`config.mk`:
```
export PLATFORM = ihp-sg13g2
export DESIGN_NAME = const_divmod_pipe
export DESIGN_NICKNAME = d
export VERILOG_FILES = /design/src/rtl/const_div_pkg.sv /design/src/rtl/const_divmod_digit.sv /design/src/rtl/const_divmod_pipe.sv
export SDC_FILE = /design/constraint.sdc
export NUM_CORES = 1
export LEC_CHECK = 0
export ABC_AREA = 1
export BUFFER_PORTS_ARGS = -buffer_cell sg13g2_buf_1
export CORE_MARGIN = 18
export CORE_UTILIZATION = 35
export CTS_BUF_LIST = sg13g2_buf_4 sg13g2_buf_8
export DETAILED_ROUTE_END_ITERATION = 6
export GPL_TIMING_DRIVEN = 0
export PLACE_DENSITY = 0.57
export SETUP_SLACK_MARGIN = 0.2
export SYNTH_ARGS = -nofsm -noshare
export SYNTH_HDL_FRONTEND = slang
export SYNTH_HIERARCHICAL = 1
export SYNTH_SLANG_ARGS = --single-unit
```
`constraint.sdc`:
```
create_clock -name clk -period 3.9 [get_ports clk]
set_clock_uncertainty 0.2 [all_clocks]
set_input_delay 0.78 -clock clk [delete_from_list [all_inputs] [get_ports clk]]
set_output_delay 0.78 -clock clk [all_outputs]
set_load 0.02 [all_outputs]
```
`src/rtl/const_div_pkg.sv`:
```
`default_nettype none
// ============================================================================
//  Module      : const_div_pkg
//  Description : Shared helpers for the constant-divisor divmod pipeline.
//                num_stages() gives the number of radix-2^K digit stages,
//                rem_width() the remainder width, params_ok() the legal
//                parameter range used for elaboration checks.
//  Revision    : 1.0 - initial release
// ============================================================================
package const_div_pkg;

    localparam int c_K_MIN = 1;
    localparam int c_K_MAX = 8;
    localparam int c_D_MIN = 2;

    // ceil(w / k): one stage per K-bit digit of the zero-extended operand.
    function automatic int num_stages(input int w, input int k);
        return (w + k - 1) / k;
    endfunction

    // A remainder is always < d, so $clog2(d) bits hold it.
    function automatic int rem_width(input int d);
        return $clog2(d);
    endfunction

    // Divisor must fit in the operand; for w >= 31 every positive int fits.
    function automatic bit params_ok(input int w, input int d, input int k, input int tagw);
        bit ok;
        ok = (w >= 2) && (tagw >= 1) && (k >= c_K_MIN) && (k <= c_K_MAX) && (d >= c_D_MIN);
        if (w < 31) begin
            ok = ok && (d < (1 << w));
        end
        return ok;
    endfunction

endpackage
`default_nettype wire

```
`src/rtl/const_divmod_digit.sv`:
```
`default_nettype none
// ============================================================================
//  Module      : const_divmod_digit
//  Description : One combinational radix-2^K long-division step by the
//                constant D. Forms t = r*2^K + digit and returns
//                r_next = t mod D and q_digit = t / D.
//  Ports       : r       in  running remainder (< D)
//                digit   in  next K-bit dividend digit
//                r_next  out updated remainder
//                q_digit out quotient digit (always < 2^K because r < D)
//  Revision    : 1.0 - initial release
// ============================================================================
module const_divmod_digit
    import const_div_pkg::*;
#(
    parameter int D = 23,
    parameter int K = 4
) (
    input  logic [rem_width(D)-1:0] r,
    input  logic [K-1:0]            digit,
    output logic [rem_width(D)-1:0] r_next,
    output logic [K-1:0]            q_digit
);

    localparam int c_RW = rem_width(D);
    localparam int c_TW = c_RW + K;
    localparam logic [c_TW-1:0] c_DIV = c_TW'(D);

    logic [c_TW-1:0] w_partial;

    // Concatenation is r*2^K + digit; the divisor is constant so synthesis
    // reduces the divide/modulo to a small lookup of c_TW input bits.
    assign w_partial = {r, digit};
    assign r_next    = c_RW'(w_partial % c_DIV);
    assign q_digit   = K'(w_partial / c_DIV);

endmodule
`default_nettype wire

```
`src/rtl/const_divmod_pipe.sv`:
```
`default_nettype none
// ============================================================================
//  Module      : const_divmod_pipe
//  Description : Pipelined quotient/remainder of a W-bit unsigned operand by
//                the compile-time constant D. One radix-2^K digit retired per
//                stage, MSB first; S = ceil(W/K) digit stages follow an input
//                register, so S+1 operands can be in flight. Valid/ready on
//                both sides with a single global advance (full backpressure).
//  Ports       : clk, rst            clock, synchronous active-high reset
//                in_valid/in_ready   operand handshake
//                in_x, in_tag        dividend and user tag
//                out_valid/out_ready result handshake
//                out_q, out_r        floor(x/D), x mod D
//                out_tag             tag of the operand this result belongs to
//  Revision    : 1.0 - initial release
// ============================================================================
module const_divmod_pipe
    import const_div_pkg::*;
#(
    parameter int W    = 16,
    parameter int D    = 23,
    parameter int K    = 4,
    parameter int TAGW = 1
) (
    input  logic                    clk,
    input  logic                    rst,
    input  logic                    in_valid,
    output logic                    in_ready,
    input  logic [W-1:0]            in_x,
    input  logic [TAGW-1:0]         in_tag,
    output logic                    out_valid,
    input  logic                    out_ready,
    output logic [W-1:0]            out_q,
    output logic [rem_width(D)-1:0] out_r,
    output logic [TAGW-1:0]         out_tag
);

    localparam int c_S  = num_stages(W, K);
    localparam int c_P  = c_S * K;
    localparam int c_RW = rem_width(D);

    if (!params_ok(W, D, K, TAGW)) begin : g_param_check
        $error("const_divmod_pipe: illegal parameters W=%0d D=%0d K=%0d TAGW=%0d", W, D, K, TAGW);
    end

    // Stage i holds a c_P-bit accumulator: the still-unconsumed dividend
    // digits in its upper part and the quotient digits produced so far in
    // its lower part. Each stage shifts one digit out at the top and one
    // quotient digit in at the bottom, so after c_S stages it is the quotient.
    logic                w_advance;
    logic                r_vld_q    [0:c_S];
    logic                w_vld_d    [0:c_S];
    logic [c_P-1:0]      r_acc_q    [0:c_S];
    logic [c_P-1:0]      w_acc_d    [0:c_S];
    logic [TAGW-1:0]     r_tag_q    [0:c_S];
    logic [TAGW-1:0]     w_tag_d    [0:c_S];
    logic [c_RW-1:0]     r_rem_q    [1:c_S];
    logic [c_RW-1:0]     w_rem_d    [1:c_S];
    logic [c_RW-1:0]     w_rem_in   [0:c_S-1];
    logic [c_RW-1:0]     w_rem_next [0:c_S-1];
    logic [K-1:0]        w_q_digit  [0:c_S-1];

    // The whole pipe moves together; a full output stage that is not being
    // popped freezes every stage, including the input register.
    assign w_advance = ~r_vld_q[c_S] | out_ready;
    assign in_ready  = w_advance;

    for (genvar i = 0; i < c_S; i++) begin : g_stage
        if (i == 0) begin : g_first
            assign w_rem_in[i] = '0;
        end else begin : g_rest
            assign w_rem_in[i] = r_rem_q[i];
        end

        const_divmod_digit #(
            .D (D),
            .K (K)
        ) u_digit (
            .r       (w_rem_in[i]),
            .digit   (r_acc_q[i][c_P-1 -: K]),
            .r_next  (w_rem_next[i]),
            .q_digit (w_q_digit[i])
        );
    end

    always_comb begin
        // Operand zero-extended to c_P bits so digit 0 is the top K bits.
        w_vld_d[0] = in_valid;
        w_acc_d[0] = c_P'(in_x);
        w_tag_d[0] = in_tag;
        for (int i = 1; i <= c_S; i++) begin
            w_vld_d[i] = r_vld_q[i-1];
            w_acc_d[i] = (r_acc_q[i-1] << K) | c_P'(w_q_digit[i-1]);
            w_rem_d[i] = w_rem_next[i-1];
            w_tag_d[i] = r_tag_q[i-1];
        end
    end

    always_ff @(posedge clk) begin
        if (rst) begin
            for (int i = 0; i <= c_S; i++) begin
                r_vld_q[i] <= 1'b0;
                r_acc_q[i] <= '0;
                r_tag_q[i] <= '0;
            end
            for (int i = 1; i <= c_S; i++) begin
                r_rem_q[i] <= '0;
            end
        end else if (w_advance) begin
            for (int i = 0; i <= c_S; i++) begin
                r_vld_q[i] <= w_vld_d[i];
                r_acc_q[i] <= w_acc_d[i];
                r_tag_q[i] <= w_tag_d[i];
            end
            for (int i = 1; i <= c_S; i++) begin
                r_rem_q[i] <= w_rem_d[i];
            end
        end
    end

    // The top c_P-W quotient bits are always zero and are dropped.
    assign out_valid = r_vld_q[c_S];
    assign out_q     = W'(r_acc_q[c_S]);
    assign out_r     = r_rem_q[c_S];
    assign out_tag   = r_tag_q[c_S];

endmodule
`default_nettype wire

```
=== Word-level counts from Yosys, hierarchy flattened ===
Memories as Yosys holds them, arrays and structs flattened.
Index checks and enable logic that the tools add are counted.
W data, S select, Z words.

* Word-level logic and storage cells: 61
* RAM bits: 110
* Output and inout port bits: 24
* Bits in registers: 0
* Input port bits: 21
* Memories kept: 4

* Bitwise operators: 25
* Div/mod/pow operators: 8
* Multiplexer cells: 24

{| class="wikitable"
|+ Memories
! memory !! depth !! width !! read ports !! clocked after Yosys merged registers in !! wr ports !! line !! source
|-
| r_acc_q || 5 || 16 || 5 || 0 || 5 || const_divmod_pipe.sv:53 || <nowiki>logic [c_P-1:0] r_acc_q [0:c_S];</nowiki>
|-
| r_rem_q || 4 || 5 || 4 || 0 || 4 || const_divmod_pipe.sv:57 || <nowiki>logic [c_RW-1:0] r_rem_q [1:c_S];</nowiki>
|-
| r_tag_q || 5 || 1 || 5 || 0 || 5 || const_divmod_pipe.sv:55 || <nowiki>logic [TAGW-1:0] r_tag_q [0:c_S];</nowiki>
|-
| r_vld_q || 5 || 1 || 5 || 0 || 5 || const_divmod_pipe.sv:51 || <nowiki>logic r_vld_q [0:c_S];</nowiki>
|}

{| class="wikitable"
|+ Operator list
! cell !! number
|-
| $mux W16 || 5
|-
| $or A16 B4 Y16 || 4
|-
| $div A9 B5 Y9 const B || 3
|-
| $mod A9 B5 Y9 const B || 3
|-
| $mux W5 || 4
|-
| $or A1 B1 Y1 || 20
|-
| $mux W1 || 15
|-
| $div A4 B5 Y9 const B || 1
|-
| $mod A4 B5 Y9 const B || 1
|-
| $not A1 Y1 || 1
|}

=== Logic depth before layout (Yosys ltp) ===
Gate-level depths: netlist of run 1.
An unclocked memory read counts as a cell.

* Depth in word-level cells: 7
* Mapped depth: 32
* Depth with buffers taken out: 32

=== Modules after synthesis ===
The synthesis of run 1 kept the hierarchy.

{| class="wikitable"
|+ Modules (own cells, without submodules)
! module !! cells each !! area an instance (um^2) !! instances !! sequential area each (um^2)
|-
| const_divmod_pipe || 515 || 8,963.1 || 1 || 5,388.8
|-
| const_divmod_digit || 100 || 896.3 || 4 || 0.0
|}

=== Worst setup path after synthesis of run 1 ===
Ideal clock, no wire load.

* Path kind: reg-to-reg
* Start: reg r_rem_q[0][6] (netlist name)
* End: reg r_rem_q[0][12] (netlist name)
* Arrival: 2.137 ns
* Buffers on the path: 0
* Library setup time: 0.118 ns
* Data required time: 3.582 ns
* Stages on the path, launching flop included: 30
* Period minus slack after synthesis: 2.455 ns
* Path slack: 1.445 ns
* Path through: dfrbpq_1 -> nand3_1 -> nand2_2 -> nand3_1 -> nand3_1 -> nand2_2 -> nand2_2 -> nand2_2 -> nand2_2 -> nand2_2 -> nand3_1 -> nand3_1 -> nand2_2 -> nand2_2 -> nand2_2 -> nor2b_2 -> nor2b_2 -> nand2_2 -> nand2_2 -> nand2_2 -> xnor2_1 -> nor2_2 -> nand2_2 -> nand2_2 -> nand2_2 -> nand2_2 -> nand2_1 -> a21oi_2 -> nand3_1 -> nand2_1

==> metrics, run 1 <==
critical hold path startpoint=r_acc_q[0][1]$_SDFFCE_PN0P_; Warnings, synthesis=11; Critical-path top delay cell=dfrbpq_1; wl on Metal2=12600 um; routed wire length=24400 um; worst path required time=3820 ps; Hold Path End=r_acc_q[0][1]$_SDFFCE_PN0P_; Hold Path Depth=2; Syn Inst Count=915; height of the die=225 um; initial core utilization=35.9%; Die W=225 um; Metal4 wire length=181 um; RR Endpoint=r_rem_q[0][17]$_SDFFCE_PN0P_; WL/cell=21.2 um; sequential fraction of the synthesis area=42.9%; top cell family by delay on the critical path=simple AND/OR/NAND/NOR gates; R2R depth=29; relative slew slack=86.5%; Yosys top cell by area=dfrbpq_1; RSZ-0062 raised after global routing=no; row cnt=49; final cycle utilization of the critical path=76.9%; fmax=333 MHz; violated checks=fanout limit; maximum VDD drop=8240 uV; DR DRC count=0; total grt overflow=0; R2R setup slack=900 ps; CP max stage delay=230 ps; Worst Path Buf+Inv=0; Min-Delay Path Class=flip-flop to flip-flop; commonest non-fill, non-tap cell in the layout=nand3_1; crit path max fanout=5; DR vias/cell=5.28; Synth Register Bits=110; FF-to-FF Start=r_rem_q[0][11]$_SDFFCE_PN0P_; largest net degree at the start of global routing=17; outcome=finished, violations left; # Taps=0; First-pass DRT Iterations=4; Crit Path Class=flip-flop to flip-flop; first-pass GRT wire length=39300 um; routability cong.=0.479; layout cell share with drive strength beyond 1=15.5%; commonest cells after routing, fill and taps aside=nand3_1, nand2_1, buf_1, dfrbpq_1, tiehi; Worst Max-Slew Pin Slew=337 ps; CP Capture Type=flip-flop; # port buffers=44; diode count=0; pins over their fanout limit=1; endpoints failing setup=0; setup bufs post-CTS=0; Max-cap violations=0; min cycle time layout=3000 ps; Avg Cell Area, Syn=13.7 um2; ranking of synthesized cells by area=dfrbpq_1, nand3_1, nand2_1, nand2_2, inv_1; Core Area=34900 um2; Cell Area, Synth=12500 um2; Final Hold Vio Count=0; # hold bufs at CTS=0; Clk Latency, worst-skew pair=240 ps; final setup TNS=0 ps; vias in the first global route=6505; antenna violations before repair=0; Leak=1.32 uW; Max Buffers Root-to-Sink=2; Synth top area share=42.9%; detailed placer's ending HPWL=19800 um; Hold WS=89.9 ps; I/O Pins=45; die area=50800 um2; H-tree levels=4; antenna viol nets, final=0; PostCTS Resize Cnt=0; GRT Util Overall=6.60%; Clock Sinks=110; CTS root buf=buf_8; Netlist cell types=26; cell repeated most along the worst path=nand2_2; CTS tree=done; Vias=6060; PD cells=245 nW/um2; DR WL Metal3=11500 um; clock-pin slew on the worst setup and hold paths=40 ps; nets@finish=1169; Num CTS Buffers=17; Worst EP arrival=2920 ps; synth-to-layout area growth=15.7%; critical path launch point type=flip-flop; Pins Over Slew Limit=0; number of DRC violations after detailed-routing iteration 0=199
cells by family (layout without fill, tap and decap cells):
| logic type | Yosys count | after routing | synth area share, % |
|---|---|---|---|
| flip-flops | 110 | 110 | 42.9 |
| other | 2 | 124 | 0.116 |
| AND/OR/NAND/NOR | 613 | 613 | 43.2 |
| XOR/XNOR | 8 | 8 | 0.925 |
| AO/OA/AOI/OAI | 49 | 49 | 4.06 |
| buffers and inverters | 133 | 244 | 8.72 |
report_power, final:
part	switching, uW	internal (uW)
registers	64.4	1750
clock network	281	320
logic	707	430
how the worst max path moves through the flow:
stage	from	endpoint	slack, ps	depth (start not counted)
after floorplan	r_rem_q[0][6]$_SDFFCE_PN0P_	r_rem_q[0][12]$_SDFFCE_PN0P_	1440	29
after global placement	r_rem_q[0][11]$_SDFFCE_PN0P_	r_rem_q[0][17]$_SDFFCE_PN0P_	1020	29
after detailed placement	r_rem_q[0][11]$_SDFFCE_PN0P_	r_rem_q[0][17]$_SDFFCE_PN0P_	960	29
after CTS	r_rem_q[0][11]$_SDFFCE_PN0P_	r_rem_q[0][17]$_SDFFCE_PN0P_	940	29
after global routing	r_rem_q[0][11]$_SDFFCE_PN0P_	r_rem_q[0][17]$_SDFFCE_PN0P_	550	29
final	r_rem_q[0][11]$_SDFFCE_PN0P_	r_rem_q[0][17]$_SDFFCE_PN0P_	900	29
per-layer routing:
metal	up-vias	part of all wire (%)	global-route usage (%)
Metal1	3436	-	-
Metal2	2578	52	15.3
Metal3	44	47	11.5
Metal4	2	0.74	0
Metal5	-	0.016	0
stage by stage:
stage | power, uW | utilization (%) | std cells | worst slack [ps] | cell area [um2]
3_5_place_dp | 2950 | 40.4 | 1129 | 964 | 14100
2_1_floorplan | 2710 | - | 1037 | 1440 | 13400
3_3_place_gp | 2930 | 39.4 | 1081 | 1020 | 13800
6_report | 3550 | 41.5 | 1148 | 901 | 14500
4_1_cts | 3560 | 41.5 | 1148 | 937 | 14500
5_1_grt | 3760 | 41.5 | 1148 | 549 | 14500
cell type report:
class	instances	area, um2
Timing Repair Buffer	92	668
Fill cell	2279	20400
Sequential cell	110	5390
Buffer	69	737
Clock inverter	2	10.9
Clock buffer	17	401
Inverter	64	357
Multi-Input combinational cell	670	6050
Tie cell	124	900
sequential cells by signal (all words and copies together), names as in the netlist:
name	flops
r_tag_q	5
r_vld_q	5
r_rem_q	20
r_acc_q	80
synthesized netlist by cell type (all sizes together):
master / instances
inv: 64
dfrbpq: 110
nor2: 41
nand2: 254
o21ai: 16
nor4: 4
nand2b: 16
or2: 4
a21oi: 21
tielo: 1
tiehi: 1
xnor2: 8
a21o: 12
buf: 69
nand3: 282
nor2b: 12
worst min-delay path, stage by stage (launching register included):
cell	delay, ps
dfrbpq_1	180
nand3_1	40
nand2_1	40
Note: power is estimated with default switching activity, not from simulation.
==> run 2, diff against run 1 <==
--- a/config.mk
+++ b/config.mk
@@ -5,14 +5,14 @@
 export SDC_FILE = /design/constraint.sdc
 export NUM_CORES = 1
 export LEC_CHECK = 0
-export ABC_AREA = 1
+export ABC_AREA = 0
 export BUFFER_PORTS_ARGS = -buffer_cell sg13g2_buf_1
 export CORE_MARGIN = 18
 export CORE_UTILIZATION = 35
 export CTS_BUF_LIST = sg13g2_buf_4 sg13g2_buf_8
 export DETAILED_ROUTE_END_ITERATION = 6
 export GPL_TIMING_DRIVEN = 0
-export PLACE_DENSITY = 0.57
+export PLACE_DENSITY = 0.58
 export SETUP_SLACK_MARGIN = 0.2
 export SYNTH_ARGS = -nofsm -noshare
 export SYNTH_HDL_FRONTEND = slang
==> constraint.sdc (replaced) <==
create_clock -name clk -period 2.6 [get_ports clk]
set_clock_uncertainty 0.2 [all_clocks]
set_input_delay 0.52 -clock clk [delete_from_list [all_inputs] [get_ports clk]]
set_output_delay 0.52 -clock clk [all_outputs]
set_load 0.02 [all_outputs]
==> run 2 against run 1 <==
Net effect:
- the flow finishes with violations (fanout limit, setup timing)
- via count grew 79%
- register-to-register slack got worse by 1000 ps
- power rose by 140%
- cell area is 63% higher
- die area up 40%
- sequential power rose by 49%
- fmax up 11%
- synthesized cell count is 43% higher
- clock-buffer cell count did not move
- wire length is 82% higher
- largest cell class unchanged
- largest power group is now combinational logic
==> metrics, run 2 <==
largest registers=r_acc_q x80, r_rem_q x20; DR DRC count=0; Avg Cell Area, Syn=14.2 um2; Cell Area, Synth=18700 um2; Final Hold Vio Count=0; Worst Max-Slew Pin Slew=411 ps; mux cell area share after synthesis=12.1%; I/O Pins=45; CTS tree=done; sequential fraction of the synthesis area=28.9%; Max Buffers Root-to-Sink=2; Setup WS post-layout=-105 ps; antenna viol nets, final=0; GRT Util Overall=8.05%; # hold bufs at CTS=0; maximum VDD drop=6270 uV; routed wire length=44300 um; wl on Metal2=23100 um; Inst Count DP=1546; largest net degree at the start of global routing=17; final setup TNS=-649 ps; Syn Inst Count=1312; total grt overflow=0; Leak=1.94 uW; FF-to-FF Start=r_rem_q[0][14]$_SDFFCE_PN0P_; synth-to-layout area growth=26.5%; antenna violations before repair=0; worst path required time=2520 ps; H-tree levels=4; critical path launch point type=flip-flop; min cycle time layout=2700 ps; Pins Over Slew Limit=0; Crit Path Class=flip-flop to flip-flop; Clock Sinks=110; post-synthesis compound-gate area fraction=18.5%; endpoints failing setup=13; final cycle utilization of the critical path=104%; violated checks=fanout limit, setup timing; Warnings, synthesis=11; diode count=0; ranking of synthesized cells by area=dfrbpq_1, mux2_1, nor2b_1, a221oi_1, o21ai_1; nets@finish=1792; Commonest cells post-synth=nor2b_1, mux2_1, dfrbpq_1; critical hold path startpoint=r_vld_q[0][3]$_SDFFCE_PN0P_; height of the die=267 um; dominant synthesized flop cell=dfrbpq_1; WL/cell=25.0 um; CP Capture Type=flip-flop; Clk Latency, worst-skew pair=240 ps; relative slew slack=83.6%; Worst EP arrival=2620 ps; vias in the first global route=10600; Synth top area share=28.9%; commonest non-fill, non-tap cell in the layout=buf_1; Largest Register=r_acc_q; Simple-Gate Fraction of Synth Area=27.7%; CTS root buf=buf_8; Yosys top cell by area=dfrbpq_1; detailed placer's ending HPWL=32700 um; Synth Register Bits=110; die area=71300 um2; Netlist cell types=32; Min-Delay Path Class=flip-flop to flip-flop; # Taps=0; clock-pin slew on the worst setup and hold paths=30 ps; Die W=267 um; PD cells=353 nW/um2; row cnt=60; pins over their fanout limit=1; fin util=45.2%; first-pass GRT wire length=69500 um; initial core utilization=35.7%; DR WL Metal3=18000 um; # port buffers=43; RSZ-0062 raised after global routing=yes; Vias=10800; Core Area=52300 um2; final cell count without fillers=1771; First-pass DRT Iterations=5; number of DRC violations after detailed-routing iteration 0=747; outcome=finished, violations left; max FFs per register=80; routability cong.=0.476; commonest cells after routing, fill and taps aside=buf_1, nor2b_1, mux2_1, tiehi, dfrbpq_1; Worst Setup SP=r_rem_q[0][14]$_SDFFCE_PN0P_; Metal4 wire length=3160 um; layout cell share with drive strength beyond 1=14.9%; crit path max fanout=8; xor and xnor area share after synthesis=1.24%; Max-cap violations=0; most common cell in the synthesized netlist=nor2b_1; fmax=370 MHz; largest family of logic cells by synthesized area=simple AND/OR/NAND/NOR gates; DR vias/cell=6.12; Num CTS Buffers=17
run 2: changes by cell type after synthesis, sizes merged, moves of 28 or more:
cell	before	now
nand3	282	28
nor2b	12	208
nand2	254	60
mux2	0	125
o21ai	16	96
a221oi	0	60
a21oi	21	77
nor2	41	88
a21o	12	56
buf	69	112
nor3	0	40
and2	0	32
a22oi	0	28
run 2: timing repair:
action                                  4_1_cts  5_1_grt
hold endpoints to repair                      0        0
endpoints found under the setup margin       21       21
gates resized for setup                     142       60
setup buffers                               160       46
pin swaps                                   107       89
gates cloned                                  0        0
run 2: stage by stage:
stage / setup WS, ps / instance area (um2) / hold slack, ps / power, uW
6_report: -105 / 23600 / 91.0 / 8340
3_3_place_gp: -284 / 19800 / 83.7 / 5920
4_1_cts: 13.6 / 23000 / 97.7 / 7820
3_5_place_dp: -716 / 20400 / 87.0 / 6000
2_1_floorplan: 318 / 19500 / 65.6 / 5300
5_1_grt: -251 / 23600 / 120 / 8840
run 2: cell families after synthesis:
logic type	count (synthesis)
buffers and inverters	166
flip-flops	110
XOR/XNOR	16
multiplexers	125
other	2
AND/OR/NAND/NOR	576
AO/OA/AOI/OAI	317
run 2: power breakdown:
group	internal, uW	switching (uW)
logic	2520	2240
registers	2610	87.1
clock network	479	405
run 2: final cells by class:
cell class | count | area [um2]
Buffer | 112 | 2120
Fill cell | 3210 | 28600
Clock buffer | 17 | 401
Multi-Input combinational cell | 1034 | 11400
Clock inverter | 2 | 10.9
Tie cell | 121 | 878
Timing Repair Buffer | 321 | 3100
Sequential cell | 110 | 5410
Inverter | 54 | 310
run 2: path summary, 6_finish.rpt:
path | cells past startpoint | slack, ps | to
max | 20 | -100 | r_rem_q[0][16]$_SDFFCE_PN0P_
min | 2 | 90 | r_vld_q[0][4]$_SDFFCE_PN0P_
max reg2reg | 20 | -100 | r_rem_q[0][16]$_SDFFCE_PN0P_
min reg2reg | 2 | 90 | r_vld_q[0][4]$_SDFFCE_PN0P_
run 2: metal layers:
layer | part of all wire (%) | vias to the layer above | GRT usage [%]
Metal5 | 0.27 | - | 0
Metal4 | 7.1 | 15 | 0.594
Metal3 | 41 | 476 | 11.8
Metal2 | 52 | 4868 | 20.8
Metal1 | - | 5476 | -
run 2: worst max-delay path: stages, from the launching register on:
cell      delay, ps
dfrbpq_2        190
buf_8            80
buf_16           70
buf_16           70
buf_16           70
buf_16           70
buf_16           70
nor2_2           60
o21ai_1          80
a221oi_1        180
buf_2           140
a21oi_2          40
or4_1           240
o21ai_1         180
nand3_1         140
o21ai_1         160
buf_1           100
a221oi_1         90
xnor2_1         120
nor2b_2         130
mux2_1          100
==> run 3, diff against run 2 <==
--- a/config.mk
+++ b/config.mk
@@ -7,14 +7,17 @@
 export LEC_CHECK = 0
 export ABC_AREA = 0
 export BUFFER_PORTS_ARGS = -buffer_cell sg13g2_buf_1
+export CELL_PAD_IN_SITES_DETAIL_PLACEMENT = 0
+export CELL_PAD_IN_SITES_GLOBAL_PLACEMENT = 1
 export CORE_MARGIN = 18
 export CORE_UTILIZATION = 35
 export CTS_BUF_LIST = sg13g2_buf_4 sg13g2_buf_8
 export DETAILED_ROUTE_END_ITERATION = 6
 export GPL_TIMING_DRIVEN = 0
-export PLACE_DENSITY = 0.58
+export PLACE_DENSITY = 0.69
 export SETUP_SLACK_MARGIN = 0.2
 export SYNTH_ARGS = -nofsm -noshare
 export SYNTH_HDL_FRONTEND = slang
 export SYNTH_HIERARCHICAL = 1
 export SYNTH_SLANG_ARGS = --single-unit
+export TNS_END_PERCENT = 20
==> run 3 against run 2 <==
Net effect:
- the run still ends with fanout limit, setup timing unresolved
- sequential cell count stayed put
- wire length is 3.1% lower
- sequential share of layout area is 0.43 points higher
- worst hold slack improved by 2.1 ps
- die area did not move
- via count shrank 2.8%
- first-iteration DRC count down 17%
- clock power is 1% higher
- sequential power barely moved
- critical path type unchanged
- highest routed layer unchanged
==> metrics, run 3 (synthesis results as in run 2) <==
outcome=finished, violations left; violated checks=fanout limit, setup timing; Num CTS Buffers=17; vias in the first global route=10500; Leak=1.95 uW; min cycle time layout=2720 ps; commonest cells after routing, fill and taps aside=buf_1, nor2b_1, mux2_1, tiehi, dfrbpq_1; Max-cap violations=0; Metal4 wire length=2190 um; final cycle utilization of the critical path=105%; CTS tree=done; crit path max fanout=8; I/O Pins=45; first-pass GRT wire length=67900 um; Core Area=52300 um2; Hold Path Depth=2; First-pass DRT Iterations=5; pins over their fanout limit=1; diode count=0; worst path required time=2520 ps; RSZ-0062 raised after global routing=yes; Pins Over Slew Limit=0; layout cell share with drive strength beyond 1=13.0%; die area=71300 um2; detailed placer's ending HPWL=32900 um; maximum VDD drop=5250 uV; Vias=10500; DR DRC count=0; critical path launch point type=flip-flop; Largest Register=r_acc_q; Crit Path Class=flip-flop to flip-flop; GRT Util Overall=7.85%; R2R depth=22; height of the die=267 um; relative slew slack=84.2%; fin util=44.4%; Final Hold Vio Count=0; initial core utilization=35.7%; total power=8040 uW; clock-pin slew on the worst setup and hold paths=40 ps; Clock Sinks=110; final setup TNS=-589 ps; Clk Latency, worst-skew pair=240 ps; CTS root buf=buf_8; fmax=368 MHz; max FFs per register=80; Min-Delay Path Class=flip-flop to flip-flop; largest net degree at the start of global routing=17; antenna violations before repair=0; Setup WS post-layout=-118 ps; # Taps=0; CP Capture Type=flip-flop; antenna viol nets, final=0; H-tree levels=4; wl on Metal2=22700 um; routed wire length=43000 um; total grt overflow=0; Max Buffers Root-to-Sink=2; row cnt=60; Worst EP arrival=2640 ps; DR vias/cell=6.04; commonest non-fill, non-tap cell in the layout=buf_1; # port buffers=43; Worst Max-Slew Pin Slew=396 ps; largest registers=r_acc_q x80, r_rem_q x20; DR WL Metal3=18000 um; number of DRC violations after detailed-routing iteration 0=622; PD cells=347 nW/um2; synth-to-layout area growth=24.2%; WL/cell=24.6 um; Die W=267 um; endpoints failing setup=13; nets@finish=1765; routability cong.=0.469
## run 3: path summary, 6_finish.rpt
path | from | endpoint | slack (ps)
hold reg to reg | r_vld_q[0][3]$_SDFFCE_PN0P_ | r_vld_q[0][4]$_SDFFCE_PN0P_ | 90
hold / removal | r_vld_q[0][3]$_SDFFCE_PN0P_ | r_vld_q[0][4]$_SDFFCE_PN0P_ | 90
setup / recovery | r_rem_q[0][14]$_SDFFCE_PN0P_ | r_rem_q[0][19]$_SDFFCE_PN0P_ | -120
setup reg to reg | r_rem_q[0][14]$_SDFFCE_PN0P_ | r_rem_q[0][19]$_SDFFCE_PN0P_ | -120
## run 3: stage by stage
step	hold slack, ps	instance area, um2	cells	setup slack (ps)
finish	93.1	23200	1744	-118
global route	116	23200	1744	-213
CTS	103	22800	1713	14.4
detailed placement	93.3	20400	1546	-713
global placement	85.8	19800	1474	-276
floorplan	65.6	19500	1431	318
## run 3: power breakdown
| group | internal (uW) | total, uW | switching, uW |
|---|---|---|---|
| combinational | 2300 | 4440 | 2140 |
| sequential | 2610 | 2700 | 87.9 |
| clock | 480 | 898 | 417 |
## run 3: repair_timing
| action | CTS | global route |
|---|---|---|
| setup buffers | 148 | 31 |
| pin swaps | 79 | 55 |
| setup endpoints to repair | 21 | 21 |
| hold buffers | 0 | 0 |
| resized for setup | 133 | 33 |
## run 3: worst max-delay path, cell delays in order, from the launching register on
cell      delay, ps
dfrbpq_2        190
buf_8            80
buf_16           70
buf_16           70
buf_16           70
buf_16           70
buf_16           70
nor2_2           70
o21ai_1          70
a221oi_1        150
buf_2           130
a21oi_2          40
or4_1           230
buf_1            90
a21o_1          130
buf_1            80
or2_1           150
a221oi_1        150
buf_2           130
nand2b_1         80
nand3_1          80
nor2b_2         100
mux2_1          110
## run 3: layout make-up
cell class | count | area, um2
inverters | 54 | 314
plain buffers | 112 | 2110
repair buffers | 294 | 2730
fillers | 3269 | 29100
clock inverters | 2 | 10.9
flip-flops and latches | 110 | 5410
clock buffers | 17 | 401
tie cells | 121 | 878
multi-input cells | 1034 | 11300
## run 3: routing by layer
| layer | GRT usage [%] | part of all wire, % | vias to the layer above |
|---|---|---|---|
| Metal1 | - | - | 5405 |
| Metal3 | 11.9 | 42 | 401 |
| Metal5 | 0 | 0.0023 | - |
| Metal2 | 20.2 | 53 | 4729 |
| Metal4 | 0.198 | 5.1 | 2 |
